`src/rtl/bus_invert_decoder.sv`:
```
// Bus-invert receiver: restores the data word, flags invert-rule violations, counts switching.
// Latency 1 cycle from in_valid to out_valid/data_out/rule_err and counter update.
// No backpressure: every in_valid beat is consumed; no ready signal exists.
//
// Ports:
//   clk, rst         - rising-edge clock; asynchronous active-high reset
//   in_valid         - bus_in/inv_in carry a beat this cycle
//   bus_in, inv_in   - coded bus lines and the accompanying invert line
//   clr_stats        - synchronous clear of all statistics counters (wins over a beat's increments)
//   out_valid        - data_out/rule_err valid this cycle
//   data_out         - decoded word
//   rule_err         - the beat's invert line disagreed with the invert rule
//   bus_toggles      - saturating count of transitions on the WIDTH+1 coded lines
//   data_toggles     - saturating count of transitions on the decoded word
//   err_count        - saturating count of rule_err beats
//
// Build option: define BIC_DEC_STATS_EN to build the statistics counters. Without it the
// three count outputs are tied to 0 and clr_stats is ignored; decode and rule check are unchanged.
// WIDTH must be even and >= 2.

module bus_invert_decoder #(
    parameter int WIDTH = 8,
    parameter int CNT_W = 16
) (
    input  logic             clk,
    input  logic             rst,
    input  logic             in_valid,
    input  logic [WIDTH-1:0] bus_in,
    input  logic             inv_in,
    input  logic             clr_stats,
    output logic             out_valid,
    output logic [WIDTH-1:0] data_out,
    output logic             rule_err,
    output logic [CNT_W-1:0] bus_toggles,
    output logic [CNT_W-1:0] data_toggles,
    output logic [CNT_W-1:0] err_count
);

    // Wide enough to hold a popcount of WIDTH+1 lines.
    localparam int PC_W = $clog2(WIDTH + 2);
    localparam logic [PC_W-1:0] HALF = PC_W'(WIDTH / 2);

    function automatic logic [PC_W-1:0] popcount_d(input logic [WIDTH-1:0] v);
        logic [PC_W-1:0] c;
        c = '0;
        for (int i = 0; i < WIDTH; i++) begin
            c = c + {{(PC_W-1){1'b0}}, v[i]};
        end
        return c;
    endfunction

    // ------------------------------------------------------------------
    // Decode and rule check
    // ------------------------------------------------------------------
    logic [WIDTH-1:0] prev_dec;
    logic [WIDTH-1:0] dec;
    logic [PC_W-1:0]  hd;
    logic             expect_inv;
    logic             err_nxt;

    assign dec        = inv_in ? ~bus_in : bus_in;
    assign hd         = popcount_d(dec ^ prev_dec);
    // A tie (exactly half the lines) must not be inverted.
    assign expect_inv = (hd > HALF);
    assign err_nxt    = (inv_in != expect_inv);

    // An erroneous beat still advances the history, so one bad beat does not
    // cascade into errors on the following beats.
    always_ff @(posedge clk or posedge rst) begin
        if (rst) begin
            out_valid <= 1'b0;
            data_out  <= '0;
            rule_err  <= 1'b0;
            prev_dec  <= '0;
        end else begin
            out_valid <= in_valid;
            if (in_valid) begin
                data_out <= dec;
                rule_err <= err_nxt;
                prev_dec <= dec;
            end
        end
    end

`ifdef BIC_DEC_STATS_EN
    // ------------------------------------------------------------------
    // Switching statistics
    // ------------------------------------------------------------------
    function automatic logic [PC_W-1:0] popcount_b(input logic [WIDTH:0] v);
        logic [PC_W-1:0] c;
        c = '0;
        for (int i = 0; i <= WIDTH; i++) begin
            c = c + {{(PC_W-1){1'b0}}, v[i]};
        end
        return c;
    endfunction

    // Add one cycle's increment at CNT_W+1 bits; a carry out means the
    // counter would wrap, so clamp to all-ones instead.
    function automatic logic [CNT_W-1:0] sat_add(input logic [CNT_W-1:0] c,
                                                 input logic [PC_W-1:0]  inc);
        logic [CNT_W:0] s;
        s = {1'b0, c} + {{(CNT_W+1-PC_W){1'b0}}, inc};
        return s[CNT_W] ? {CNT_W{1'b1}} : s[CNT_W-1:0];
    endfunction

    logic [WIDTH:0]  prev_bus;
    logic [WIDTH:0]  cur_bus;
    logic [PC_W-1:0] bus_pc;

    assign cur_bus = {inv_in, bus_in};
    assign bus_pc  = popcount_b(cur_bus ^ prev_bus);

    always_ff @(posedge clk or posedge rst) begin
        if (rst) begin
            prev_bus     <= '0;
            bus_toggles  <= '0;
            data_toggles <= '0;
            err_count    <= '0;
        end else begin
            if (in_valid) begin
                prev_bus <= cur_bus;
            end
            // Clear takes priority over a coincident beat's increments.
            if (clr_stats) begin
                bus_toggles  <= '0;
                data_toggles <= '0;
                err_count    <= '0;
            end else if (in_valid) begin
                bus_toggles  <= sat_add(bus_toggles, bus_pc);
                data_toggles <= sat_add(data_toggles, hd);
                err_count    <= sat_add(err_count, {{(PC_W-1){1'b0}}, err_nxt});
            end
        end
    end
`else
    assign bus_toggles  = '0;
    assign data_toggles = '0;
    assign err_count    = '0;

    // clr_stats has no function without the counters.
    logic unused_clr_stats;
    assign unused_clr_stats = clr_stats;
`endif

endmodule

```
`config.mk`:
```
export PLATFORM = ihp-sg13g2
export DESIGN_NAME = bus_invert_decoder
export DESIGN_NICKNAME = d
export VERILOG_FILES = /design/src/rtl/bus_invert_decoder.sv
export SDC_FILE = /design/constraint.sdc
export NUM_CORES = 1
export LEC_CHECK = 0
export BUFFER_PORTS_ARGS = -buffer_cell sg13g2_buf_2
export CAP_MARGIN = 20
export CORE_MARGIN = 35
export CORE_UTILIZATION = 43
export DETAILED_ROUTE_END_ITERATION = 10
export PLACE_DENSITY = 0.78
export SLEW_MARGIN = 20
export SYNTH_ARGS = -nofsm -noshare
export SYNTH_HDL_FRONTEND = slang
export SYNTH_SLANG_ARGS = --single-unit
```
`constraint.sdc`:
```
create_clock -name clk -period 1.5 [get_ports clk]
set_input_delay 0.075 -clock clk [delete_from_list [all_inputs] [get_ports clk]]
set_output_delay 0.075 -clock clk [all_outputs]
set_load 0.02 [all_outputs]
```
`ihp-sg13g2_excerpts/config.mk`:
```
# From ihp-sg13g2/config.mk (excerpt)
# A value set with ?= is a default, which the design's own settings replace.
export DONT_USE_CELLS += \
sg13g2_lgcp_1 \
sg13g2_sighold \
sg13g2_slgcp_1 \
sg13g2_dfrbp_2
export CORE_MARGIN ?= 17.5
export PLACE_DENSITY ?= 0.65
export MIN_ROUTING_LAYER    ?= Metal2
export MAX_ROUTING_LAYER    ?= Metal5
```
`ihp-sg13g2_excerpts/tech.lef`:
```
# From ihp-sg13g2/lef/sg13g2_tech.lef (excerpt)
LAYER Metal2
  TYPE ROUTING ;
  DIRECTION VERTICAL ;
  PITCH 0.48 ;
  WIDTH 0.20 ;
END Metal2
LAYER Metal3
  TYPE ROUTING ;
  DIRECTION HORIZONTAL ;
  PITCH 0.42 ;
  WIDTH 0.20 ;
END Metal3
LAYER Metal4
  TYPE ROUTING ;
  DIRECTION VERTICAL ;
  PITCH 0.48 ;
  WIDTH 0.20 ;
END Metal4
LAYER Metal5
  TYPE ROUTING ;
  DIRECTION HORIZONTAL ;
  PITCH 0.42 ;
  WIDTH 0.20 ;
END Metal5
# From ihp-sg13g2/lef/sg13g2_stdcell.lef (excerpt)
SITE CoreSite
  CLASS CORE ;
  SIZE 0.48 BY 3.78 ;
END CoreSite
```
`ihp-sg13g2_excerpts/setRC.tcl`:
```
# From ihp-sg13g2/setRC.tcl (excerpt)
# kohm/um and pF/um, for estimates until the routed wires are extracted.
set_layer_rc -layer Metal2 -resistance 2.53519E-03 -capacitance 1.69121E-04
set_layer_rc -layer Metal3 -resistance 1.54329E-03 -capacitance 1.82832E-04
set_layer_rc -layer Metal4 -resistance 6.31424E-04 -capacitance 1.66454E-04
set_layer_rc -layer Metal5 -resistance 6.84051E-04 -capacitance 8.57431E-05
set_wire_rc -signal -resistance 2.07259E-03 -capacitance 1.73072E-04
set_wire_rc -clock -resistance 2.48603E-03 -capacitance 1.44812E-04
```
`ihp-sg13g2_excerpts/cells.lib`:
```
/* Excerpt of the cell library that the flow read, with its values unchanged. Cells: for some kinds
   of gate, the type with the most total area after synthesis of the first run. It also covers part
   of the worst setup path after layout of the first run. Some of that path's arcs have their delay
   table, with only the index points near the path's slews and loads. Of an arc's conditions, only
   those that set its delay on the path are kept. The other tables are samples, cut to their first
   index points. Everything else is left out. */
/* ihp-sg13g2/lib/sg13g2_stdcell_typ_1p20V_25C.lib */
library (sg13g2_stdcell_typ_1p20V_25C) {
  delay_model : table_lookup;
  capacitive_load_unit (1,pf);
  leakage_power_unit : "1pW";
  time_unit : "1ns";
  voltage_unit : "1V";
  nom_temperature : 25;
  nom_voltage : 1.2;
  operating_conditions (sg13g2_stdcell_typ_1p20V_25C) {
    process : 1;
    temperature : 25;
    voltage : 1.2;
  }
  lu_table_template (TIMING_DELAY_7x7ds1) {
    variable_1 : input_net_transition;
    variable_2 : total_output_net_capacitance;
  }
  power_lut_template (passive_POWER_7x1ds1) {
    variable_1 : input_transition_time;
  }
  cell (sg13g2_a21oi_1) {
    area : 9.072;
    cell_leakage_power : 114.477;
    pin (Y) {
      direction : "output";
      function : "!((A1*A2)+B1)";
    }
    pin (A1) {
      direction : "input";
      capacitance : 0.00301392;
      rise_capacitance : 0.00298592;
      fall_capacitance : 0.00304192;
    }
    pin (A2) {
      direction : "input";
      capacitance : 0.00304949;
      rise_capacitance : 0.00309582;
      fall_capacitance : 0.00300316;
    }
    pin (B1) {
      direction : "input";
      capacitance : 0.00287829;
      rise_capacitance : 0.0029488;
      fall_capacitance : 0.00280779;
    }
  }
  cell (sg13g2_buf_1) {
    area : 7.2576;
    cell_leakage_power : 110.317;
    pin (X) {
      direction : "output";
      function : "A";
    }
    pin (A) {
      direction : "input";
      capacitance : 0.00226339;
      rise_capacitance : 0.00229273;
      fall_capacitance : 0.00223405;
    }
  }
  cell (sg13g2_buf_2) {
    area : 9.072;
    pin (X) {
      direction : "output";
      function : "A";
      timing () {
        related_pin : "A";
        timing_sense : positive_unate;
        timing_type : combinational;
        cell_rise (TIMING_DELAY_7x7ds1) {
          index_1 ("0.0186, 0.0966, 0.174");
          index_2 ("0.001, 0.0468, 0.078");
          values ( \
            "0.0560683, 0.126202, 0.169967", \
            "0.0935084, 0.164723, 0.20844", \
            "0.117733, 0.190429, 0.234213" \
          );
        }
      }
    }
    pin (A) {
      direction : "input";
      capacitance : 0.00261926;
      rise_capacitance : 0.002663;
      fall_capacitance : 0.00257552;
    }
  }
  cell (sg13g2_dfrbpq_1) {
    area : 48.9888;
    cell_leakage_power : 510.516;
    pin (Q) {
      direction : "output";
      function : "IQ";
    }
    pin (CLK) {
      direction : "input";
      capacitance : 0.00276968;
      rise_capacitance : 0.00296935;
      fall_capacitance : 0.00253673;
      internal_power () {
        rise_power (passive_POWER_7x1ds1) {
          index_1 ("0.0186, 0.0966, 0.174");
          values ( \
            "0.0110468, 0.0106605, 0.0106869" \
          );
        }
      }
    }
    pin (D) {
      direction : "input";
      capacitance : 0.00141962;
      rise_capacitance : 0.00140953;
      fall_capacitance : 0.00142972;
    }
    pin (RESET_B) {
      direction : "input";
      capacitance : 0.00508666;
      rise_capacitance : 0.00509659;
      fall_capacitance : 0.00507838;
    }
    ff (IQ,IQN) {
      clear : "RESET_B'";
      clocked_on : "CLK";
      next_state : "D";
    }
  }
  cell (sg13g2_mux2_1) {
    area : 18.144;
    pin (X) {
      direction : "output";
      function : "(!S*A0)+(S*A1)";
      timing () {
        related_pin : "S";
        timing_sense : positive_unate;
        timing_type : combinational;
        when : "(!A0 * A1)";
        cell_fall (TIMING_DELAY_7x7ds1) {
          index_1 ("0.0186, 0.0966, 0.174");
          index_2 ("0.001, 0.0234");
          values ( \
            "0.108231, 0.174103", \
            "0.13872, 0.20482", \
            "0.160688, 0.228133" \
          );
        }
      }
    }
    pin (A0) {
      direction : "input";
      capacitance : 0.00278055;
      rise_capacitance : 0.00282301;
      fall_capacitance : 0.00273808;
    }
    pin (A1) {
      direction : "input";
      capacitance : 0.00288461;
      rise_capacitance : 0.0029269;
      fall_capacitance : 0.00284232;
    }
    pin (S) {
      direction : "input";
      capacitance : 0.00505031;
      rise_capacitance : 0.00509659;
      fall_capacitance : 0.00500403;
    }
  }
  cell (sg13g2_nand4_1) {
    area : 10.8864;
    pin (Y) {
      direction : "output";
      function : "!(A*B*C*D)";
      timing () {
        related_pin : "B";
        timing_sense : negative_unate;
        timing_type : combinational;
        cell_fall (TIMING_DELAY_7x7ds1) {
          index_1 ("0.0186, 0.0966, 0.174");
          index_2 ("0.001, 0.0234, 0.039");
          values ( \
            "0.0712232, 0.249198, 0.371532", \
            "0.0971045, 0.281225, 0.404159", \
            "0.115536, 0.311595, 0.435433" \
          );
        }
      }
    }
    pin (A) {
      direction : "input";
      capacitance : 0.00287103;
      rise_capacitance : 0.00290247;
      fall_capacitance : 0.00283958;
    }
    pin (B) {
      direction : "input";
      capacitance : 0.00301034;
      rise_capacitance : 0.00310698;
      fall_capacitance : 0.00291369;
    }
    pin (C) {
      direction : "input";
      capacitance : 0.00302907;
      rise_capacitance : 0.00313842;
      fall_capacitance : 0.00291972;
    }
    pin (D) {
      direction : "input";
      capacitance : 0.00299934;
      rise_capacitance : 0.00312127;
      fall_capacitance : 0.00287742;
    }
  }
  cell (sg13g2_nor4_2) {
    area : 21.7728;
    pin (Y) {
      direction : "output";
      function : "!(A+B+C+D)";
      timing () {
        related_pin : "C";
        timing_sense : negative_unate;
        timing_type : combinational;
        cell_rise (TIMING_DELAY_7x7ds1) {
          index_1 ("0.0186, 0.0966");
          index_2 ("0.001, 0.0468");
          values ( \
            "0.0914896, 0.366506", \
            "0.115165, 0.392629" \
          );
        }
      }
    }
    pin (A) {
      direction : "input";
      capacitance : 0.00575888;
      rise_capacitance : 0.00569235;
      fall_capacitance : 0.0058254;
    }
    pin (B) {
      direction : "input";
      capacitance : 0.00571716;
      rise_capacitance : 0.00569981;
      fall_capacitance : 0.0057345;
    }
    pin (C) {
      direction : "input";
      capacitance : 0.00567206;
      rise_capacitance : 0.00570015;
      fall_capacitance : 0.00564397;
    }
    pin (D) {
      direction : "input";
      capacitance : 0.00553397;
      rise_capacitance : 0.00571868;
      fall_capacitance : 0.00534926;
    }
  }
  cell (sg13g2_xnor2_1) {
    area : 14.5152;
    cell_leakage_power : 194.767;
    pin (Y) {
      direction : "output";
      function : "!(A^B)";
      timing () {
        related_pin : "B";
        timing_sense : non_unate;
        timing_type : combinational;
        cell_rise (TIMING_DELAY_7x7ds1) {
          index_1 ("0.0186, 0.0966, 0.174");
          index_2 ("0.001, 0.0234");
          values ( \
            "0.04714, 0.18021", \
            "0.0754391, 0.216223", \
            "0.0931871, 0.250497" \
          );
        }
      }
    }
    pin (A) {
      direction : "input";
      capacitance : 0.00562179;
      rise_capacitance : 0.00565498;
      fall_capacitance : 0.0055886;
    }
    pin (B) {
      direction : "input";
      capacitance : 0.00508831;
      rise_capacitance : 0.00510961;
      fall_capacitance : 0.00506701;
    }
  }
}
```
======== Use of the excerpt's cells after synthesis of the first run ========
instances and area
  cell                           number  area (sq um)
  dfrbpq_1                       10      489.9
  xnor2_1                        25      362.9
  buf_1                          49      355.6
  a21oi_1                        11      99.8
  nand4_1                        6       65.3
  nor4_2                         1       21.8
  mux2_1                         1       18.1
  types not in the excerpt (21)  62      638.6
  total                          165     2052.0

======== Cell delays on the worst setup path of the routed design of the first run ========
Loads are pin plus wire capacitance. Wire resistance can move a delay away from a plain table lookup.
start of the path
  path type ............................... register -> register
  clock arrival at the launching flip-flop .. 0.1577 ns
arc by arc
  cell      timing arc  edges         input wire delay (ns)  slew at the input (ns)  fanout  load capacitance (pF)  arc delay (ns)  output arrival (ns)
  dfrbpq_1  CLK to Q    rise to rise  0.0000                 0.0600                  2       0.0081                 0.1970          0.3547
  xnor2_1   B to Y      rise to rise  0.0000                 0.0428                  3       0.0178                 0.1575          0.5123
  xor2_1    A to X      rise to rise  0.0002                 0.1717                  3       0.0117                 0.1962          0.7086
  buf_2     A to X      rise to rise  0.0001                 0.1297                  3       0.0158                 0.1270          0.8357
  a21oi_1   A2 to Y     rise to fall  0.0004                 0.0460                  2       0.0090                 0.0887          0.9248
  o21ai_1   A1 to Y     fall to rise  0.0001                 0.0936                  1       0.0040                 0.1154          1.0403
  nand4_1   B to Y      rise to fall  0.0000                 0.0793                  2       0.0108                 0.1717          1.2120
  mux2_1    S to X      fall to fall  0.0001                 0.1541                  2       0.0103                 0.1828          1.3948
  nor4_2    C to Y      fall to rise  0.0001                 0.0549                  1       0.0034                 0.1168          1.5117
  nand3b_1  A_N to Y    rise to rise  0.0000                 0.0933                  1       0.0057                 0.1006          1.6123
at the end point
  arrival time ............................ 1.6124 ns
  required time ........................... 1.5423 ns
  setup slack ............................. -0.0701 ns

==> results_dict.tcl, run 1 <==
set metrics [dict create \
    yosysMostFrequentCell "buf_1" \
    drv_fanout 0 \
    drc 0 \
    drive_above_1_share 0.1507 \
    grt.total_usage 0.03760 \
    finalSetupTns_ns -0.07008 \
    critPathKind "register to register" \
    worstSetupStartpoint "data_out[0]" \
    cts_tree "done" \
    num_antenna_cells 0 \
    fmax_mhz 636.9 \
    r2r-start "data_out[0]" \
    synth_cell_types 28 \
    violations "negative setup slack" \
    nFillCells 266 \
    slew_violations 0 \
    cap_violations 0 \
    layout.nets 233 \
    synthTopCellsByCount "buf_1 (49), xnor2_1 (25), nor2_1 (13)" \
    numCtsBuffers 3 \
    synth_top_area_frac 0.2387 \
    row_count 17 \
    critPathCaptureType "register" \
    critPathMaxFanout 3 \
    setup_viol 1 \
    rsz0062_at_grt "true" \
    taps 0 \
    syn_area_per_cell_um2 12.44 \
    drtAntennaViolNets 0 \
    die_h_um 139.1 \
    period_minus_slack_ns 1.570 \
    cts.path.max_buffers 2 \
    io_pins 71 \
    fp.dieW_um 139.1 \
    fin_util 0.5627 \
    crit_arrival_ns 1.61 \
    p_leak_nw 128.3 \
    clock_sinks 10 \
    root_buffer "buf_2" \
    synth.largest_area_cell "dfrbpq_1" \
    portBuffers 21 \
    drt_iter0_markers 24 \
    die-area_um2 19340 \
    worstHoldStart "in_valid" \
    status "finished, violations left" \
    htreeDepth 1 \
    synth.area.top_cells "dfrbpq_1 (24%), xnor2_1 (18%), buf_1 (17%)" \
    power_mw 1.115 \
    ys.flop_type "dfrbpq_1" \
    ir_drop_mv 4.320 \
    p_per_area_nw_per_um2 449.4 \
    post-dp-hpwl_mm 4.985 \
    ys_ff_latch 10 \
    num_vias 1009 \
    yosys_warnings 1 \
    wl_per_cell_um 25.70 \
    clock_skew_ns 0.0008687 \
    maxSlewHeadroom 0.9093 \
    synthToLayoutAreaGrowth_pct 20.95 \
    wl_mm 5.628 \
    tightest_slew_ns 0.2274 \
    period_share 1.047 \
    path_clk_slew_ns 0.06 \
    insertion_delay_ns 0.16 \
    grt_pass1_wl_mm 7.862 \
    yosysSeqAreaShare 0.2387 \
    place.gp.congestion 0.5387 \
    hold_class "input pin to register" \
    globalRoute.totalOverflow 0 \
    finalHoldViolCount 0 \
    cp.required_ns 1.54 \
    dr.pass1.iters 4 \
    post_drt_via_cell_ratio 4.607 \
    worst_slack_ns -0.07008 \
    netlist_area_um2 2052 \
    cp-start-kind "register" \
    grt_pass1_vias 1053 \
    syn_inst 165 \
    antenna_found_initial 0 \
    grt_max_degree 9 \
    coreArea_um2 4411 \
    initial_utilization 0.4652 \
]
## stage by stage
step,worst slack [ns],hold WS (ns),cells,instance area (µm²)
3_5_place_dp,-0.07623,0.2645,206,2373
2_1_floorplan,-0.05194,0.1072,212,2395
4_1_cts,-0.02011,0.08821,218,2473
5_1_grt,-0.1800,0.09800,219,2482
6_report,-0.07008,0.09007,219,2482
3_3_place_gp,-0.03329,0.2626,206,2373
## flip-flops by register name, summed over array words and instances (netlist names)
name       count
out_valid      1
rule_err       1
data_out       8
## cell families (layout without fill, tap and decap cells)
family | Yosys count | in the layout | share of synthesized area
mux | 1 | 1 | 0.008842
buf+inv | 54 | 61 | 0.2087
flops | 10 | 10 | 0.2387
compound gates | 23 | 23 | 0.1078
simple gates | 45 | 45 | 0.2131
xor+xnor | 31 | 31 | 0.2193
other cells | 1 | 48 | 0.003537
## metal layers
| metal | GRT usage | vias to the layer above | wire length, µm |
|---|---|---|---|
| Metal5 | 0 | - | 0 |
| Metal4 | 0 | 0 | 59 |
| Metal3 | 0.05863 | 12 | 2315 |
| Metal2 | 0.09546 | 427 | 3253 |
| Metal1 | - | 570 | - |
## power breakdown
part / internal [mW] / total [mW] / switching, mW
registers: 0.399 / 0.416 / 0.0163
logic: 0.247 / 0.596 / 0.349
clock network: 0.0473 / 0.104 / 0.0567
total: 0.694 / 1.12 / 0.422
## critical path: stages, from the launching register on
cell      delay [ns]
dfrbpq_1        0.20
xnor2_1         0.16
xor2_1          0.20
buf_2           0.13
a21oi_1         0.09
o21ai_1         0.12
nand4_1         0.17
mux2_1          0.18
nor4_2          0.12
nand3b_1        0.10
## cells in the final DEF (no fill, tap or decap), drive strengths merged
cell / Yosys / layout
a21o: 2 / 2
a21oi: 11 / 11
a22oi: 3 / 3
and2: 2 / 2
and3: 1 / 1
and4: 1 / 1
buf: 52 / 59
dfrbpq: 10 / 10
inv: 2 / 2
mux2: 1 / 1
nand2: 3 / 3
nand2b: 5 / 5
nand3: 2 / 2
nand3b: 2 / 2
nand4: 6 / 6
nor2: 13 / 13
nor3: 4 / 4
nor4: 3 / 3
o21ai: 7 / 7
or2: 1 / 1
or3: 1 / 1
or4: 1 / 1
tielo: 1 / 48
xnor2: 25 / 25
xor2: 6 / 6
## worst paths after layout
check,endpoint,slack (ns),cells after the start
setup reg to reg,rule_err,-0.07,9
setup / recovery,rule_err,-0.07,9
hold / removal,data_out[2],0.09,2
hold reg to reg,data_out[5],0.33,2
min in group asynchronous,data_out[7],0.20,2
max in group asynchronous,data_out[3],1.06,3
## cell type report
| cell class | count | area (µm²) | share of cell area |
|---|---|---|---|
| Timing Repair Buffer | 55 | 462.7 | 0.1864 |
| Inverter | 2 | 10.89 | 0.004386 |
| Tie cell | 48 | 348.4 | 0.1404 |
| Multi-Input combinational cell | 100 | 1134 | 0.4569 |
| Sequential cell | 10 | 491.7 | 0.1981 |
| Clock buffer | 4 | 34.47 | 0.01389 |
## repair_timing
action / in CTS / in global routing
pin swaps: 10 / 1
endpoints found under the setup margin: 1 / 1
hold buffers: 0 / 0
setup buffers: 8 / 1
gates resized for setup: 1 / 0
(Power assumes the default switching activity.)
==> run 2: changes to the inputs <==
--- a/config.mk
+++ b/config.mk
@@ -7,7 +7,7 @@
 export LEC_CHECK = 0
 export BUFFER_PORTS_ARGS = -buffer_cell sg13g2_buf_2
 export CAP_MARGIN = 20
-export CORE_MARGIN = 35
+export CORE_MARGIN = 20
 export CORE_UTILIZATION = 43
 export DETAILED_ROUTE_END_ITERATION = 10
 export PLACE_DENSITY = 0.78
==> run 2 against run 1 <==
The run still ends with negative setup slack unresolved. Hold slack improved by 0.045 ns. Critical path type unchanged. Clock power hardly changed. Sequential power hardly changed. Setup slack better by 0.051 ns.
==> results_dict.tcl, run 2 (synthesis results as in run 1) <==
set metrics [dict create \
    whs_ns 0.1351 \
    clock_sinks 10 \
    cap_violations 0 \
    setup_viol 1 \
    nFillCells 274 \
    violations "negative setup slack" \
    wl_per_cell_um 21.24 \
    wl_mm 4.652 \
    io_pins 71 \
    worst_slack_ns -0.01870 \
    grt_max_degree 9 \
    slowest_stage "dfrbpq_2" \
    cp.required_ns 1.55 \
    num_antenna_cells 0 \
    final_common_cell "tielo" \
    die_h_um 109.1 \
    post_drt_via_cell_ratio 4.607 \
    initial_utilization 0.4652 \
    status "finished, violations left" \
    path_clk_slew_ns 0.06 \
    ir_drop_mv 3.500 \
    htreeDepth 1 \
    hold_buffers 0 \
    dp_worst_setup_slack_ns -0.04222 \
    crit_chain "xnor2_1 > xnor2_1 > buf_1 > nor2_1 > o21ai_1 > nand4_1 > buf_1 > nor3_2 > nor4_2 > nand3b_1" \
    largest_registers "data_out (8), out_valid (1), rule_err (1)" \
    drt_iter0_markers 72 \
    fp.dieW_um 109.1 \
    drive_above_1_share 0.1598 \
    max_flop_register "data_out" \
    grt_pass1_vias 1083 \
    critPathCaptureType "register" \
    hold_class "input pin to register" \
    grt.total_usage 0.05516 \
    die-area_um2 11900 \
    p_per_area_nw_per_um2 451.1 \
    drtAntennaViolNets 0 \
    rsz0062_at_grt "true" \
    taps 0 \
    maxSlewHeadroom 0.9101 \
    dr.pass1.iters 4 \
    globalRoute.totalOverflow 0 \
    cts_tree "done" \
    row_count 17 \
    place.gp.congestion 0.5655 \
    layout_common_cells "tielo (48), buf_1 (32), buf_2 (27), xnor2_1 (25), nor2_1 (13)" \
    numCtsBuffers 3 \
    critPathMaxFanout 4 \
    fin_util 0.5603 \
    slew_violations 0 \
    fmax_mhz 658.5 \
    drc 0 \
    finalHoldViolCount 0 \
    num_vias 1009 \
    coreArea_um2 4411 \
    finalSetupTns_ns -0.01870 \
    critPathKind "register to register" \
    cp-start-kind "register" \
    cts.path.max_buffers 2 \
    crit_arrival_ns 1.57 \
    synthToLayoutAreaGrowth_pct 20.42 \
    max_stage_delay_ns 0.21 \
    p_leak_nw 128.1 \
    root_buffer "buf_2" \
    grt_pass1_wl_mm 7.286 \
    antenna_found_initial 0 \
    layout.nets 233 \
    largest_reg_flops 8 \
    period_minus_slack_ns 1.519 \
    period_share 1.012 \
    portBuffers 21 \
    insertion_delay_ns 0.16 \
    tightest_slew_ns 0.2255 \
    drv_fanout 0 \
    post-dp-hpwl_mm 4.075 \
    clock_skew_ns 0.003006 \
]
run 2: final timing paths:
| kind | cells past startpoint | slack (ns) | to | from |
|---|---|---|---|---|
| worst max-delay path | 10 | -0.02 | rule_err | data_out[6] |
| worst min-delay path | 3 | 0.14 | data_out[5] | bus_in[5] |
| worst max register to register | 10 | -0.02 | rule_err | data_out[6] |
| worst min register to register | 2 | 0.33 | data_out[6] | data_out[6] |
| max in group asynchronous | 3 | 1.05 | data_out[3] | rst |
| min in group asynchronous | 2 | 0.18 | out_valid | rst |
run 2: per-layer routing:
layer	part of all wire	wire length (µm)	track usage	vias up
Metal1	-	-	-	571
Metal2	0.58	2715	0.1492	432
Metal3	0.41	1914	0.08031	6
Metal4	0.0049	23	0	0
Metal5	0	0	0	-
run 2: stage by stage:
stage	std cells	area, µm²	total power, mW
after floorplan	212	2395	0.8420
after global placement	211	2388	0.9582
after detailed placement	211	2388	0.9723
after CTS	219	2469	1.102
after global routing	219	2471	1.186
final	219	2471	1.115
run 2: worst max-delay path, delay by kind of cell (launching register included):
family                 cells  cell delay (ns)
flip-flops                 1             0.21
buffers and inverters      2             0.24
XOR/XNOR                   2             0.37
AND/OR/NAND/NOR            5             0.50
AO/OA/AOI/OAI              1             0.09
run 2: area by class of cell:
type	count	area [µm²]	share of cell area
multi-input combinational	100	1141	0.4618
sequential	10	493.5	0.1997
inverter	2	10.89	0.004405
tie	48	348.4	0.1410
timing repair buffer	55	442.7	0.1791
clock buffer	4	34.47	0.01395
run 2: report_power, final:
group	internal, mW	switching (mW)
Combinational	0.245	0.347
Clock	0.0473	0.0588
Sequential	0.400	0.0170
Total	0.692	0.422
run 2: repair_timing:
| action | in CTS | in global routing |
|---|---|---|
| setup buffers | 4 | 0 |
| endpoints found under the setup margin | 1 | 1 |
| resized for setup | 3 | 1 |
| pin swaps | 8 | 1 |
==> run 3: changes to the inputs <==
--- a/config.mk
+++ b/config.mk
@@ -11,7 +11,7 @@
 export CORE_UTILIZATION = 43
 export DETAILED_ROUTE_END_ITERATION = 10
 export PLACE_DENSITY = 0.78
-export SLEW_MARGIN = 20
+export RECOVER_POWER = 50
 export SYNTH_ARGS = -nofsm -noshare
 export SYNTH_HDL_FRONTEND = slang
 export SYNTH_SLANG_ARGS = --single-unit
==> run 3 against run 2 <==
The run still ends with negative setup slack unresolved. Register-to-register slack about the same. Die area unchanged. Clock power is essentially flat. Critical path type unchanged. Largest power group unchanged.
==> results_dict.tcl, run 3 (synthesis results as in run 1) <==
set metrics [dict create \
    fin_cells 219 \
    grt.total_usage 0.05516 \
    r2r-start "data_out[6]" \
    placed_area_um2 2388 \
    crit_arrival_ns 1.57 \
    grt_pass1_vias 1083 \
    hold_class "input pin to register" \
    layout_common_cells "tielo (48), buf_1 (34), xnor2_1 (25), buf_2 (25), nor2_1 (13)" \
    post-dp-hpwl_mm 4.075 \
    num_antenna_cells 0 \
    max_stage_delay_ns 0.21 \
    dr.pass1.iters 4 \
    coreArea_um2 4411 \
    slowest_stage "dfrbpq_2" \
    finalHoldViolCount 0 \
    synthToLayoutAreaGrowth_pct 20.25 \
    cp-start-kind "register" \
    cts_tree "done" \
    max_flop_register "data_out" \
    worstReg2RegEnd "rule_err" \
    wl_per_cell_um 21.23 \
    seqCellArea_um2 493.5 \
    insertion_delay_ns 0.16 \
    min_to "data_out[5]" \
    htreeDepth 1 \
    tightest_slew_ns 0.2258 \
    grt_pass1_wl_mm 7.286 \
    die_h_um 109.1 \
    reg2regPathDepth 10 \
    period_share 1.012 \
    cp.required_ns 1.55 \
    wl_metal3_mm 1.915 \
    fp.dieW_um 109.1 \
    critPathMaxFanout 4 \
    maxSlewHeadroom 0.9099 \
    final_common_cell "tielo" \
    rsz0062_at_grt "true" \
    drtAntennaViolNets 0 \
    place_inst 211 \
    wl_metal2_mm 2.711 \
    violations "negative setup slack" \
    largest_registers "data_out (8), out_valid (1), rule_err (1)" \
    die-area_um2 11900 \
    portBuffers 21 \
    numCtsBuffers 3 \
    nFillCells 274 \
    reg2reg_slack_ns -0.02 \
    critPathCaptureType "register" \
    num_vias 1013 \
    p_leak_nw 128.0 \
    period_minus_slack_ns 1.519 \
    worst_slack_ns -0.01861 \
    multi_input_area_um2 1141 \
    status "finished, violations left" \
    final_cell_area_um2 2468 \
    drc 0 \
    critPathKind "register to register" \
    p_per_area_nw_per_um2 451.6 \
    ir_drop_mv 3.500 \
    slew_violations 0 \
    root_buffer "buf_2" \
    drt_iter0_markers 73 \
    hold_depth 3 \
    path_clk_slew_ns 0.06 \
    clock_sinks 10 \
    clock_skew_ns 0.003006 \
    post_drt_via_cell_ratio 4.626 \
    fmax_mhz 658.5 \
    cts.path.max_buffers 2 \
    antenna_found_initial 0 \
    wl_mm 4.650 \
    row_count 17 \
    initial_utilization 0.4652 \
    finalSetupTns_ns -0.01861 \
    io_pins 71 \
    setup_viol 1 \
    drive_above_1_share 0.1507 \
    whs_ns 0.1351 \
    layout.nets 233 \
    globalRoute.totalOverflow 0 \
    hold_buffers 0 \
    taps 0 \
    routed-wl-metal4_um 23 \
    worstHoldStart "bus_in[5]" \
    drv_fanout 0 \
    place.gp.congestion 0.5655 \
    cap_violations 0 \
    grt_max_degree 9 \
    crit_chain "xnor2_1 > xnor2_1 > buf_1 > nor2_1 > o21ai_1 > nand4_1 > buf_1 > nor3_2 > nor4_2 > nand3b_1" \
    largest_reg_flops 8 \
]
run 3: what timing repair did:
item,in CTS,in global routing
pin swaps,8,1
setup buffers,4,0
setup endpoints to repair,1,1
endpoints found under the hold margin,0,0
gates resized for setup,3,1
run 3: critical path: cells and delay by family, from the launching register on:
family | cells | cell delay, ns
AND/OR/NAND/NOR | 5 | 0.50
XOR/XNOR | 2 | 0.37
buffers and inverters | 2 | 0.24
flip-flops | 1 | 0.21
AO/OA/AOI/OAI | 1 | 0.09
run 3: per-layer routing:
metal / share of wire / up-vias / track usage
Metal4: 0.0049 / 0 / 0
Metal1: - / 571 / -
Metal3: 0.41 / 6 / 0.08031
Metal5: 0 / - / 0
Metal2: 0.58 / 436 / 0.1492
run 3: per-stage QoR:
step / util / power, mW / worst slack, ns
6_report: 0.5594 / 1.114 / -0.01861
3_5_place_dp: 0.5413 / 0.9723 / -0.04222
2_1_floorplan: - / 0.8420 / -0.05194
3_3_place_gp: 0.5413 / 0.9582 / -0.007079
5_1_grt: 0.5594 / 1.185 / -0.1503
4_1_cts: 0.5599 / 1.102 / 0.009820
run 3: worst max path at each step:
| stage | slack [ns] | depth (start not counted) | to | startpoint |
|---|---|---|---|---|
| after floorplan | -0.05 | 8 | rule_err | data_out[6] |
| after global placement | -0.007 | 8 | rule_err | data_out[0] |
| after detailed placement | -0.04 | 9 | rule_err | inv_in |
| after CTS | 0.01 | 9 | rule_err | data_out[1] |
| after global routing | -0.15 | 11 | rule_err | data_out[6] |
| final | -0.02 | 10 | rule_err | data_out[6] |
run 3: report_power, final:
group	internal (mW)	switching [mW]	total [mW]
Clock	0.0473	0.0588	0.106
Sequential	0.400	0.0169	0.417
Combinational	0.245	0.347	0.591
Total	0.692	0.422	1.11
run 3: final cells by class:
| class | instances | share of cell area |
|---|---|---|
| Multi-Input combinational cell | 100 | 0.4625 |
| Sequential cell | 10 | 0.2000 |
| Timing Repair Buffer | 55 | 0.1779 |
| Tie cell | 48 | 0.1412 |
| Clock buffer | 4 | 0.01397 |
| Inverter | 2 | 0.004412 |
